**config.mk**
```make
export PLATFORM = ihp-sg13g2
export DESIGN_NAME = fetch_queue_flat
export DESIGN_NICKNAME = d
export VERILOG_FILES = /design/src/rtl/cpu_pkg.sv /design/src/rtl/fetch_queue_if.sv /design/src/rtl/fetch_fifo.sv /design/src/rtl/fetch_queue.sv /design/src/flat_wrapper.sv
export SDC_FILE = /design/constraint.sdc
export NUM_CORES = 1
export LEC_CHECK = 0
export ABC_AREA = 0
export BUFFER_PORTS_ARGS = -buffer_cell sg13g2_buf_2
export CORE_MARGIN = 17
export CORE_UTILIZATION = 45
export DETAILED_ROUTE_END_ITERATION = 8
export GPL_ROUTABILITY_DRIVEN = 0
export HOLD_SLACK_MARGIN = 0.06
export PLACE_DENSITY = 0.65
export SLEW_MARGIN = 15
export SYNTH_ARGS = -nofsm -noshare
export SYNTH_HDL_FRONTEND = slang
export SYNTH_SLANG_ARGS = --single-unit
```
**constraint.sdc**
```tcl
create_clock -name clk -period 1.4 [get_ports clk]
set_input_delay 0.28 -clock clk [delete_from_list [all_inputs] [get_ports clk]]
set_output_delay 0.28 -clock clk [all_outputs]
set_load 0.02 [all_outputs]
```
**src/rtl/cpu_pkg.sv**
```systemverilog
// cpu_pkg: shared address/instruction types and the fetch entry record
package cpu_pkg;
   typedef logic [15:0] addr_t;
   typedef logic [15:0] instr_t;
   localparam addr_t RESET_PC_DEFAULT = 16'h0000;
   typedef struct packed {
      instr_t instr;
      addr_t  pc;
   } fetch_entry_t;
endpackage

```
**src/rtl/fetch_queue_if.sv**
```systemverilog
// fetch_queue_if: ROM and decode-side signals of the fetch stage
interface fetch_queue_if #(parameter int DEPTH = 4);
   import cpu_pkg::*;
   addr_t                    rom_address;
   instr_t                   rom_data;
   logic                     redirect_valid;
   addr_t                    redirect_pc;
   logic                     dec_ready;
   logic                     dec_valid;
   instr_t                   dec_instruction;
   addr_t                    dec_pc;
   logic [$clog2(DEPTH):0]   queue_count;
   modport master (
      output rom_address, dec_valid, dec_instruction, dec_pc, queue_count,
      input  rom_data, redirect_valid, redirect_pc, dec_ready
   );
   modport slave (
      input  rom_address, dec_valid, dec_instruction, dec_pc, queue_count,
      output rom_data, redirect_valid, redirect_pc, dec_ready
   );
endinterface

```
**src/rtl/fetch_fifo.sv**
```systemverilog
// fetch_fifo: DEPTH-entry queue of fetched instructions with flush; head holds last shown value when empty
module fetch_fifo
   import cpu_pkg::*;
#(
   parameter int DEPTH = 4
) (
   input  logic                   clk,
   input  logic                   reset,
   input  logic                   push_i,
   input  fetch_entry_t           din_i,
   input  logic                   pop_i,
   input  logic                   flush_i,
   output fetch_entry_t           head_o,
   output logic [$clog2(DEPTH):0] count_o
);
   localparam int AW = $clog2(DEPTH);
   localparam int CW = AW + 1;
   fetch_entry_t   mem_q [DEPTH];
   fetch_entry_t   last_q;
   logic [AW-1:0]  wr_q, rd_q;
   logic [CW-1:0]  cnt_q;
   logic           do_push, do_pop;
   assign do_push = push_i & ~flush_i;
   assign do_pop  = pop_i & ~flush_i & (cnt_q != '0);
   assign head_o  = (cnt_q != '0) ? mem_q[rd_q] : last_q;
   assign count_o = cnt_q;
   // entry storage; never read before written because head falls back to last_q when empty
   always_ff @(posedge clk) begin
      if (do_push) mem_q[wr_q] <= din_i;
   end
   // pointers and occupancy; flush empties the queue and drops any push of this cycle
   always_ff @(posedge clk or negedge reset) begin
      if (!reset) begin
         wr_q   <= '0;
         rd_q   <= '0;
         cnt_q  <= '0;
         last_q <= '0;
      end else begin
         last_q <= head_o;
         if (flush_i) begin
            wr_q  <= '0;
            rd_q  <= '0;
            cnt_q <= '0;
         end else begin
            wr_q  <= wr_q + AW'(do_push);
            rd_q  <= rd_q + AW'(do_pop);
            cnt_q <= cnt_q + CW'(do_push) - CW'(do_pop);
         end
      end
   end
endmodule

```
**src/rtl/fetch_queue.sv**
```systemverilog
// fetch_queue: owns the PC, issues ROM reads under credit control and handles branch redirects
module fetch_queue
   import cpu_pkg::*;
#(
   parameter int    DEPTH    = 4,
   parameter addr_t RESET_PC = RESET_PC_DEFAULT
) (
   input  logic          clk,
   input  logic          reset,
   fetch_queue_if.master bus
);
   localparam int CW = $clog2(DEPTH) + 1;
   localparam int KW = CW + 1;
   addr_t          fetch_pc_q, fetch_pc_d;
   addr_t          inflight_pc_q, inflight_pc_d;
   logic           inflight_q, inflight_d;
   logic           pop, issue, push, redirect;
   logic [KW-1:0]  credit;
   addr_t          rom_addr;
   fetch_entry_t   head, din;
   logic [CW-1:0]  count;
   assign redirect = bus.redirect_valid;
   assign push     = inflight_q & ~redirect;
   assign din      = '{instr: bus.rom_data, pc: inflight_pc_q};
   // issue credit counts queued plus in-flight entries so a returning read always has a free slot
   always_comb begin
      pop           = (count != '0) & bus.dec_ready & ~redirect;
      credit        = KW'(count) + KW'(inflight_q) - KW'(pop);
      issue         = redirect | (credit < KW'(DEPTH));
      rom_addr      = redirect ? bus.redirect_pc : fetch_pc_q;
      fetch_pc_d    = issue ? rom_addr + 16'd1 : fetch_pc_q;
      inflight_d    = issue;
      inflight_pc_d = issue ? rom_addr : inflight_pc_q;
   end
   // PC and in-flight read tracking
   always_ff @(posedge clk or negedge reset) begin
      if (!reset) begin
         fetch_pc_q    <= RESET_PC;
         inflight_q    <= 1'b0;
         inflight_pc_q <= '0;
      end else begin
         fetch_pc_q    <= fetch_pc_d;
         inflight_q    <= inflight_d;
         inflight_pc_q <= inflight_pc_d;
      end
   end
   fetch_fifo #(.DEPTH(DEPTH)) u_fifo (
      .clk     (clk),
      .reset   (reset),
      .push_i  (push),
      .din_i   (din),
      .pop_i   (pop),
      .flush_i (redirect),
      .head_o  (head),
      .count_o (count)
   );
   assign bus.rom_address     = rom_addr;
   assign bus.dec_valid       = count != '0;
   assign bus.dec_instruction = head.instr;
   assign bus.dec_pc          = head.pc;
   assign bus.queue_count     = count;
endmodule

```
**src/flat_wrapper.sv**
```systemverilog
// flat-port wrapper written by rule: the top's interface ports become plain ports
module fetch_queue_flat import cpu_pkg::*;
#(
   parameter int    DEPTH    = 4,
   parameter addr_t RESET_PC = RESET_PC_DEFAULT
)
  (clk, reset, bus_rom_address, bus_dec_valid, bus_dec_instruction, bus_dec_pc, bus_queue_count, bus_rom_data, bus_redirect_valid, bus_redirect_pc, bus_dec_ready);
  fetch_queue_if #(.DEPTH(DEPTH)) bus_i ();
  input  logic clk;
  input  logic reset;
  output wire logic [$bits(bus_i.rom_address)-1:0] bus_rom_address;
  output wire logic [$bits(bus_i.dec_valid)-1:0] bus_dec_valid;
  output wire logic [$bits(bus_i.dec_instruction)-1:0] bus_dec_instruction;
  output wire logic [$bits(bus_i.dec_pc)-1:0] bus_dec_pc;
  output wire logic [$bits(bus_i.queue_count)-1:0] bus_queue_count;
  input wire logic [$bits(bus_i.rom_data)-1:0] bus_rom_data;
  input wire logic [$bits(bus_i.redirect_valid)-1:0] bus_redirect_valid;
  input wire logic [$bits(bus_i.redirect_pc)-1:0] bus_redirect_pc;
  input wire logic [$bits(bus_i.dec_ready)-1:0] bus_dec_ready;
  assign bus_rom_address = bus_i.rom_address;
  assign bus_dec_valid = bus_i.dec_valid;
  assign bus_dec_instruction = bus_i.dec_instruction;
  assign bus_dec_pc = bus_i.dec_pc;
  assign bus_queue_count = bus_i.queue_count;
  assign bus_i.rom_data = bus_rom_data;
  assign bus_i.redirect_valid = bus_redirect_valid;
  assign bus_i.redirect_pc = bus_redirect_pc;
  assign bus_i.dec_ready = bus_dec_ready;
  fetch_queue #(.DEPTH(DEPTH), .RESET_PC(RESET_PC)) u_core (.clk(clk), .reset(reset), .bus(bus_i));
endmodule
```
==> results.sh, run 1 <==
export IMPL_fin_crit_sh_pct=111
export IMPL_p_leak_nw=1130
export IMPL_fillers=1770
export IMPL_num_antenna_cells=0
export IMPL_hpwl_um=21700
export IMPL_whs_path_depth=2
export IMPL_worst_hold_startpoint="bus_rom_data[6]"
export IMPL_synth_seq_cells=200
export IMPL_cts_root_buf="buf_8"
export IMPL_tap_cells=0
export IMPL_final_util_pct=57.7
export IMPL_instances_no_fill=944
export IMPL_tightest_slew_ps=383
export IMPL_vias_per_cell=5.87
export IMPL_synth_simple_area_share_pct=4.49
export IMPL_drt_pass1_iterations=4
export IMPL_synthTopCellsByCount="dfrbpq_1, mux2_1, mux4_1, nand2_1, nor2_1"
export IMPL_violations="max-fanout violations, negative setup slack"
export IMPL_r2r_start="u_core.u_fifo.count_o[0]"
export IMPL_setup_ws_ps=-148
export IMPL_cp_required_ps=1120
export IMPL_drv_fanout=1
export IMPL_criticalPathCategory="flip-flop to primary output"
export IMPL_status="finished, violations left"
export IMPL_cts_tree="done"
export IMPL_ir_worst_vdd_v=0.00943
export IMPL_hold_class="input port to flip-flop"
export IMPL_finalSetupViolCount=32
export IMPL_end_kind="primary output"
export IMPL_die_h_um=226
export IMPL_cp_max_fo=8
export IMPL_overflow=0
export IMPL_r2r_cells=8
export IMPL_syn_avg_cell_area_um2=27.4
export IMPL_seq_area_frac_synth_pct=59.2
export IMPL_start_util_pct=45.8
export IMPL_min_period_ps=1550
export IMPL_clkTransAtPathRegs_ps=30
export IMPL_ys_warnings_count=1
export IMPL_hold_violations=0
export IMPL_antenna_found_initial=0
export IMPL_dp_cells=862
export IMPL_clock_latency_ps=370
export IMPL_wl_um=29000
export IMPL_antenna_left=0
export IMPL_vias=5537
export IMPL_fin_hold_ws_ps=125
export IMPL_synth_compound_area_share_pct=1.95
export IMPL_place_area_mm2=0.0185
export IMPL_synth_comb_area_leader="multiplexers"
export IMPL_die_w_um=226
export IMPL_ys_flop_type="dfrbpq_1"
export IMPL_synth_xor_area_share_pct=1.40
export IMPL_syn_inst=603
export IMPL_io_pins=88
export IMPL_max_slew_margin_pct=84.7
export IMPL_post_route_drc_count=0
export IMPL_grt_pass1_wl_um=45200
export IMPL_slew_violations=0
export IMPL_cts_max_level=5
export IMPL_clock_skew_ps=4.75
export IMPL_syn_cell_area_mm2=0.0165
export IMPL_drtIter0Drc=193
export IMPL_layout_drive_gt1_share_pct=22.9
export IMPL_synth_most_common_cell="dfrbpq_1"
export IMPL_rsz0062_at_grt="true"
export IMPL_r2r_end="u_core.fetch_pc_q[14]"
export IMPL_grt_pass1_vias=6207
export IMPL_crit_arrival_ps=1270
export IMPL_fin_area_mm2=0.0208
export IMPL_yosysUniqueCellTypes=36
export IMPL_numClockSinks=200
export IMPL_powerDensity_mw_per_mm2=1090
export IMPL_maxCapViolCount=0
export IMPL_max_freq_mhz=646
export IMPL_yosys_mux_area_fraction_pct=28.0
export IMPL_tritoncts_num_buffers=49
export IMPL_die_area_mm2=0.0510
export IMPL_io_buffers=87
export IMPL_synth_top_area_cell="dfrbpq_1"
export IMPL_synth_area_leaders="dfrbpq_1, mux2_1, mux4_1"
export IMPL_holdPathEnd="u_core.u_fifo.mem_q[0][22]"
export IMPL_yosys_area_top_type_share_pct=59.2
export IMPL_grt_max_degree=17
export IMPL_rrSetupSlack_ps=130
export IMPL_rows=50
export IMPL_area_growth_pct=25.9
export IMPL_layout_nets=974
export IMPL_wl_per_cell_um=30.7
export IMPL_grt_usage_pct=7.63
export IMPL_core_area_mm2=0.0361
export IMPL_cts_buffer_depth=3
export IMPL_cp_start_kind="flip-flop"
export IMPL_power_mw=22.8
-- power breakdown --
group / internal [mW] / switching [mW]
sequential: 10.9 / 0.809
combinational: 3.70 / 2.23
clock: 3.41 / 1.70
-- timing repair --
action                                  in CTS  in global routing
hold buffers                                 0                  0
setup buffers                               12                 13
resized for setup                           52                 16
pin swaps                                    1                  1
endpoints found under the setup margin      33                 33
endpoints found under the hold margin        0                  0
gates cloned                                 0                  0
-- logic make-up (layout without fill, tap and decap cells) --
family          count (synthesis)  count (layout)
simple gates                   80              80
other cells                     1             128
mux                           220             220
xor+xnor                       16              16
flops                         200             200
buf+inv                        54             268
compound gates                 32              32
-- metal layers --
| metal | wire length [um] | up-vias | track usage (%) |
|---|---|---|---|
| Metal5 | 0 | - | 0 |
| Metal4 | 398 | 0 | 0.0772 |
| Metal3 | 12600 | 70 | 12.3 |
| Metal2 | 16000 | 2537 | 18.9 |
| Metal1 | - | 2930 | - |
-- layout make-up --
type                            instances  area (um2)  share of cell area, %
Clock buffer                           49        1500                   7.22
Clock inverter                          8        43.5                  0.209
Inverter                                8        49.0                  0.235
Multi-Input combinational cell        348        5950                   28.6
Sequential cell                       200        9800                   47.1
Tie cell                              128         929                   4.46
Timing Repair Buffer                  203        2550                   12.3
-- registers in the layout (all words and copies together), names as in the netlist --
name / count
u_core.inflight_pc_q: 16
u_core.u_fifo.rd_q: 2
u_core.u_fifo.last_q: 32
u_core.u_fifo.count_o: 3
u_core.u_fifo.mem_q: 128
u_core.u_fifo.wr_q: 2
u_core.inflight_q: 1
u_core.fetch_pc_q: 16
-- placed cells by master, fill, tap and decap left out, types with 2 or more instances in the layout --
master | synthesis | final
and3_1 | 2 | 2
a21o_1 | 3 | 3
nand2_1 | 18 | 18
xnor2_1 | 8 | 8
buf_8 | 15 | 73
mux2_2 | 3 | 12
dfrbpq_2 | 0 | 3
nand4_1 | 6 | 6
a221oi_1 | 2 | 2
xor2_1 | 8 | 8
nor2b_1 | 2 | 2
buf_2 | 14 | 87
dfrbpq_1 | 200 | 197
buf_16 | 3 | 21
nor2_1 | 18 | 18
nand3_1 | 6 | 6
mux2_1 | 185 | 176
nor2_2 | 2 | 2
a21oi_1 | 13 | 13
buf_4 | 5 | 11
nand2b_1 | 5 | 5
buf_1 | 9 | 60
o21ai_1 | 10 | 10
a22oi_1 | 3 | 3
and2_1 | 6 | 6
nor3_1 | 3 | 3
tiehi | 1 | 128
inv_1 | 7 | 15
and4_1 | 2 | 2
nand3b_1 | 4 | 4
mux4_1 | 32 | 32
nor3_2 | 3 | 3
-- worst max-delay path by stage --
stage	slack [ps]	start	to
4_1_cts	-180	u_core.u_fifo.rd_q[0]	bus_dec_instruction[4]
3_5_place_dp	-50	bus_redirect_valid	u_core.fetch_pc_q[11]
3_3_place_gp	10	bus_redirect_valid	u_core.fetch_pc_q[15]
2_1_floorplan	120	bus_redirect_valid	u_core.fetch_pc_q[15]
6_report	-150	u_core.u_fifo.rd_q[0]	bus_dec_instruction[4]
5_1_grt	-240	u_core.u_fifo.rd_q[0]	bus_dec_instruction[4]
-- through the flow --
stage / worst slack, ps / setup TNS (ps)
floorplan: 120 / 0
global placement: 12.1 / 0
detailed placement: -53.6 / -159
CTS: -177 / -4890
global route: -240 / -6390
finish: -148 / -3530
-- critical path: stages (launching register included) --
cell,delay (ps)
dfrbpq_2,220
buf_16,100
buf_16,90
mux4_1,240
mux2_2,160
buf_8,90
Power figures use the tool's default switching activity.
==> run 2: changes to the inputs <==
--- a/config.mk
+++ b/config.mk
@@ -12,7 +12,7 @@
 export DETAILED_ROUTE_END_ITERATION = 8
 export GPL_ROUTABILITY_DRIVEN = 0
 export HOLD_SLACK_MARGIN = 0.06
-export PLACE_DENSITY = 0.65
+export PLACE_DENSITY = 0.68
 export SLEW_MARGIN = 15
 export SYNTH_ARGS = -nofsm -noshare
 export SYNTH_HDL_FRONTEND = slang
==> constraint.sdc (replaced) <==
create_clock -name clk -period 1.25 [get_ports clk]
set_input_delay 0.25 -clock clk [delete_from_list [all_inputs] [get_ports clk]]
set_output_delay 0.25 -clock clk [all_outputs]
set_load 0.02 [all_outputs]
==> results.sh, run 2 (synthesis results as in run 1) <==
export IMPL_largest_register_ffs=128
export IMPL_slew_violations=0
export IMPL_io_buffers=87
export IMPL_end_kind="primary output"
export IMPL_rrSetupSlack_ps=110
export IMPL_drtIter0Drc=198
export IMPL_layout_common_cells="dfrbpq_1, mux2_1, tiehi, buf_8, buf_2"
export IMPL_tritoncts_num_buffers=49
export IMPL_seq_area_mm2=0.00980
export IMPL_dp_cells=888
export IMPL_vias=5657
export IMPL_criticalPathCategory="flip-flop to primary output"
export IMPL_layout_nets=1002
export IMPL_die_area_mm2=0.0510
export IMPL_io_pins=88
export IMPL_drt_pass1_iterations=4
export IMPL_largest_register="u_core.u_fifo.mem_q"
export IMPL_max_freq_mhz=664
export IMPL_instances_no_fill=972
export IMPL_holdBufCountCts=0
export IMPL_cp_start_kind="flip-flop"
export IMPL_overflow=0
export IMPL_slowest_stage="mux4_1"
export IMPL_violations="max-fanout violations, negative setup slack"
export IMPL_cp_required_ps=1000
export IMPL_slowest_delay_ps=230
export IMPL_hold_class="input port to flip-flop"
export IMPL_hpwl_um=21800
export IMPL_finalSetupViolCount=33
export IMPL_grt_max_degree=17
export IMPL_rows=50
export IMPL_crit_path_frequent_cell="buf_8"
export IMPL_layout_drive_gt1_share_pct=24.2
export IMPL_cts_max_level=5
export IMPL_wl_um=29100
export IMPL_core_area_mm2=0.0361
export IMPL_clkTransAtPathRegs_ps=30
export IMPL_status="finished, violations left"
export IMPL_vias_per_cell=5.82
export IMPL_setup_ws_ps=-256
export IMPL_min_period_ps=1510
export IMPL_post_route_drc_count=0
export IMPL_antenna_found_initial=0
export IMPL_clock_skew_ps=10.1
export IMPL_multi_input_area_mm2=0.00596
export IMPL_max_slew_margin_pct=90.8
export IMPL_rsz0062_at_grt="true"
export IMPL_fin_crit_sh_pct=120
export IMPL_maxCapViolCount=0
export IMPL_grt_pass1_wl_um=45500
export IMPL_p_leak_nw=1110
export IMPL_tightest_slew_ps=231
export IMPL_start_util_pct=45.8
export IMPL_num_antenna_cells=0
export IMPL_tns_ps=-7420
export IMPL_grtUsagemetal2_pct=20.0
export IMPL_wl_per_cell_um=30.0
export IMPL_final_common_cell="dfrbpq_1"
export IMPL_numClockSinks=200
export IMPL_powerDensity_mw_per_mm2=1210
export IMPL_cts_buffer_depth=3
export IMPL_clock_latency_ps=380
export IMPL_crit_path_cell_trace="buf_8 > buf_8 > mux4_1 > mux2_2 > buf_8"
export IMPL_top_usage_layer="Metal2"
export IMPL_drv_fanout=1
export IMPL_ir_worst_vdd_v=0.0158
export IMPL_grt_pass1_vias=6258
export IMPL_cp_max_fo=7
export IMPL_cts_root_buf="buf_8"
export IMPL_die_h_um=226
export IMPL_crit_arrival_ps=1260
export IMPL_area_growth_pct=29.8
export IMPL_die_w_um=226
export IMPL_antenna_left=0
export IMPL_grt_usage_pct=7.71
export IMPL_tap_cells=0
export IMPL_grtUsagemetal3_pct=11.7
export IMPL_grtUsagemetal4_pct=0.0772
export IMPL_hold_violations=0
export IMPL_cts_tree="done"
export IMPL_reg_top3="u_core.u_fifo.mem_q (128), u_core.u_fifo.last_q (32)"
export IMPL_fillers=1725
==> run 2: per-stage QoR <==
| stage | worst slack, ps | area (um2) | util [%] | hold WS [ps] | power (mW) |
|---|---|---|---|---|---|
| floorplan | 13.3 | 17500 | - | 262 | 16.8 |
| global placement | -94.8 | 19000 | 52.6 | 279 | 18.7 |
| detailed placement | -125 | 19000 | 52.6 | 277 | 18.9 |
| CTS | -289 | 21200 | 58.7 | 63.6 | 25.8 |
| global route | -330 | 21500 | 59.5 | 63.7 | 27.1 |
| finish | -256 | 21500 | 59.5 | 89.8 | 26.0 |
==> run 2: path summary, 6_finish.rpt <==
path                                          start                    endpoint  cells after the start
hold reg to reg                u_core.fetch_pc_q[3]        u_core.fetch_pc_q[3]                      2
setup reg to reg           u_core.u_fifo.count_o[1]        u_core.fetch_pc_q[4]                      8
setup / recovery              u_core.u_fifo.rd_q[0]               bus_dec_pc[3]                      5
max in group asynchronous                     reset     u_core.u_fifo.last_q[5]                      3
min in group asynchronous                     reset     u_core.inflight_pc_q[7]                      1
hold / removal                      bus_rom_data[2]  u_core.u_fifo.mem_q[1][18]                      2
==> run 2: area by class of cell <==
| cell class | instances | area share [%] |
|---|---|---|
| Clock buffer | 49 | 7.01 |
| Inverter | 8 | 0.228 |
| Multi-Input combinational cell | 348 | 27.7 |
| Tie cell | 128 | 4.33 |
| Sequential cell | 200 | 45.7 |
| Clock inverter | 8 | 0.203 |
| Timing Repair Buffer | 231 | 14.8 |
==> run 2: power breakdown <==
group	internal [mW]	switching, mW
registers	12.2	0.910
logic	4.54	2.61
clock network	3.82	1.92
==> run 2: critical path, delay by kind of cell, from the launching register on <==
kind     cells  cell delay [ps]
flops        1              200
mux          2              400
buf+inv      3              280
==> run 2: metal layers <==
| metal | wire (um) | vias up |
|---|---|---|
| Metal4 | 322 | 0 |
| Metal1 | - | 2985 |
| Metal2 | 16900 | 2627 |
| Metal5 | 0 | - |
| Metal3 | 12000 | 45 |
==> run 2: what timing repair did <==
action / in CTS / in global routing
resized for setup: 47 / 21
pin swaps: 1 / 1
endpoints found under the setup margin: 35 / 47
setup buffers: 19 / 12
endpoints found under the hold margin: 0 / 0
==> run 3: changes to the inputs <==
--- a/config.mk
+++ b/config.mk
@@ -8,11 +8,11 @@
 export ABC_AREA = 0
 export BUFFER_PORTS_ARGS = -buffer_cell sg13g2_buf_2
 export CORE_MARGIN = 17
-export CORE_UTILIZATION = 45
+export CORE_UTILIZATION = 25
+export CTS_BUF_LIST = sg13g2_buf_4
 export DETAILED_ROUTE_END_ITERATION = 8
 export GPL_ROUTABILITY_DRIVEN = 0
 export HOLD_SLACK_MARGIN = 0.06
-export PLACE_DENSITY = 0.68
 export SLEW_MARGIN = 15
 export SYNTH_ARGS = -nofsm -noshare
 export SYNTH_HDL_FRONTEND = slang
==> results.sh, run 3 (synthesis results as in run 1) <==
export IMPL_tightest_slew_ps=218
export IMPL_antenna_found_initial=0
export IMPL_metal3_length_um=13600
export IMPL_crit_path_cell_trace="or3_2 > buf_8 > buf_8 > mux2_1 > buf_1 > buf_1 > buf_1 > buf_1 > buf_1 > buf_1 > buf_1 > buf_1 > buf_1 > buf_1"
export IMPL_wl_um=30100
export IMPL_clock_latency_ps=410
export IMPL_cts_buffer_depth=3
export IMPL_tns_ps=-9750
export IMPL_drtIter0Drc=155
export IMPL_cp_num_cells=14
export IMPL_clock_power_share_pct=12.9
export IMPL_clock_skew_ps=13.5
export IMPL_powerDensity_mw_per_mm2=1100
export IMPL_start_util_pct=25.4
export IMPL_wl_metal4_um=78
export IMPL_largest_register_ffs=128
export IMPL_core_area_mm2=0.0650
export IMPL_max_freq_mhz=632
export IMPL_cp_startpoint="u_core.u_fifo.count_o[1]"
export IMPL_grt_usage_pct=4.77
export IMPL_hpwl_um=22000
export IMPL_p_switching_mw=5.00
export IMPL_clkTransAtPathRegs_ps=50
export IMPL_power_mw=23.4
export IMPL_grt_max_degree=17
export IMPL_tritoncts_num_buffers=49
export IMPL_die_area_mm2=0.0848
export IMPL_largest_register="u_core.u_fifo.mem_q"
export IMPL_min_period_ps=1580
export IMPL_cts_root_buf="buf_4"
export IMPL_finalSetupViolCount=34
export IMPL_seqPwrFrac_pct=55.8
export IMPL_tap_cells=0
export IMPL_instances_no_fill=990
export IMPL_combPwrFrac_pct=31.3
export IMPL_r2r_start="u_core.u_fifo.count_o[1]"
export IMPL_grt_pass1_vias=6392
export IMPL_cp_required_ps=1540
export IMPL_wl_per_cell_um=30.4
export IMPL_end_kind="flip-flop"
export IMPL_maxCapViolCount=0
export IMPL_metal2_length_um=16500
export IMPL_fin_crit_sh_pct=127
export IMPL_rows=67
export IMPL_drv_fanout=1
export IMPL_layout_common_cells="dfrbpq_1, mux2_1, tiehi, buf_1, buf_2"
export IMPL_crit_arrival_ps=1870
export IMPL_hold_class="input port to async pin"
export IMPL_fillers=4136
export IMPL_switching_share_pct=21.4
export IMPL_antenna_left=0
export IMPL_criticalPathCategory="flip-flop to flip-flop"
export IMPL_slowest_stage="or3_2"
export IMPL_die_w_um=291
export IMPL_cts_tree="done"
export IMPL_path_buf_inv=12
export IMPL_p_leak_nw=2900
export IMPL_final_util_pct=32.5
export IMPL_drt_pass1_iterations=4
export IMPL_p_int_mw=18.4
export IMPL_numClockSinks=200
export IMPL_cp_start_kind="flip-flop"
export IMPL_slew_violations=0
export IMPL_die_h_um=291
export IMPL_num_antenna_cells=0
export IMPL_r2r_cells=14
export IMPL_dp_slack_ps=-103
export IMPL_io_buffers=87
export IMPL_ir_worst_vdd_v=0.0112
export IMPL_reg_top3="u_core.u_fifo.mem_q (128), u_core.u_fifo.last_q (32)"
export IMPL_crit_path_frequent_cell="buf_1"
export IMPL_overflow=0
export IMPL_violations="max-fanout violations, negative setup slack"
export IMPL_cts_max_level=5
export IMPL_io_pins=88
export IMPL_status="finished, violations left"
export IMPL_rsz0062_at_grt="true"
export IMPL_setup_ws_ps=-333
export IMPL_dp_cells=885
export IMPL_vias=5531
export IMPL_cp_max_fo=6
export IMPL_cp_top_family="buffers and inverters"
export IMPL_maxUsedRoutingLayer="Metal4"
export IMPL_area_growth_pct=27.9
export IMPL_grt_pass1_wl_um=46200
export IMPL_hold_violations=0
export IMPL_post_route_drc_count=0
export IMPL_final_common_cell="dfrbpq_1"
export IMPL_layout_drive_gt1_share_pct=25.3
export IMPL_layout_nets=1020
export IMPL_vias_per_cell=5.59
export IMPL_slowest_delay_ps=240
export IMPL_max_slew_margin_pct=91.3
[run 3: cell count changes in the layout (fill, tap and decap cells not counted), sizes merged]
cell | previous run | this run
dlygate4sd3 | 0 | 16
buf | 280 | 282
[run 3: final timing paths]
| path | to | slack, ps |
|---|---|---|
| min in group clk | u_core.fetch_pc_q[2] | 160 |
| max in group asynchronous | u_core.u_fifo.last_q[24] | 780 |
| setup / recovery | u_core.u_fifo.last_q[9] | -330 |
| setup reg to reg | u_core.u_fifo.last_q[9] | -330 |
| hold / removal | u_core.inflight_pc_q[7] | 150 |
| hold reg to reg | u_core.fetch_pc_q[3] | 290 |
[run 3: layout make-up]
| cell class | instances | area [um2] | area share [%] |
|---|---|---|---|
| Inverter | 8 | 52.6 | 0.249 |
| Tie cell | 128 | 929 | 4.39 |
| Sequential cell | 200 | 9820 | 46.4 |
| Multi-Input combinational cell | 348 | 5990 | 28.3 |
| Clock buffer | 49 | 711 | 3.36 |
| Clock inverter | 8 | 43.5 | 0.206 |
| Timing Repair Buffer | 249 | 3620 | 17.1 |
[run 3: per-stage QoR]
stage               cell area (um2)  hold WS [ps]
global route                  21200           101
CTS                           20600           125
global placement              19100           280
detailed placement            19100           280
finish                        21200           154
floorplan                     17500           262
[run 3: what timing repair did]
action | in CTS | in global routing
setup buffers | 7 | 35
hold buffers | 16 | 0
pin swaps | 1 | 2
gates resized for setup | 46 | 45
setup endpoints to repair | 42 | 51
endpoints found under the hold margin | 64 | 0
cloned | 0 | 0
[run 3: power groups by stage]
stage / clock network [mW] / logic (mW) / registers, mW
floorplan: 0 / 3.97 / 12.8
global placement: 0 / 5.69 / 13.1
detailed placement: 0 / 5.73 / 13.2
CTS: 3.10 / 6.63 / 13.1
global route: 3.39 / 7.88 / 13.3
finish: 3.01 / 7.32 / 13.0
[run 3: layer usage]
| metal | GRT usage [%] | up-vias |
|---|---|---|
| Metal1 | - | 3010 |
| Metal2 | 11.4 | 2502 |
| Metal3 | 8.03 | 19 |
| Metal4 | 0 | 0 |
| Metal5 | 0 | - |
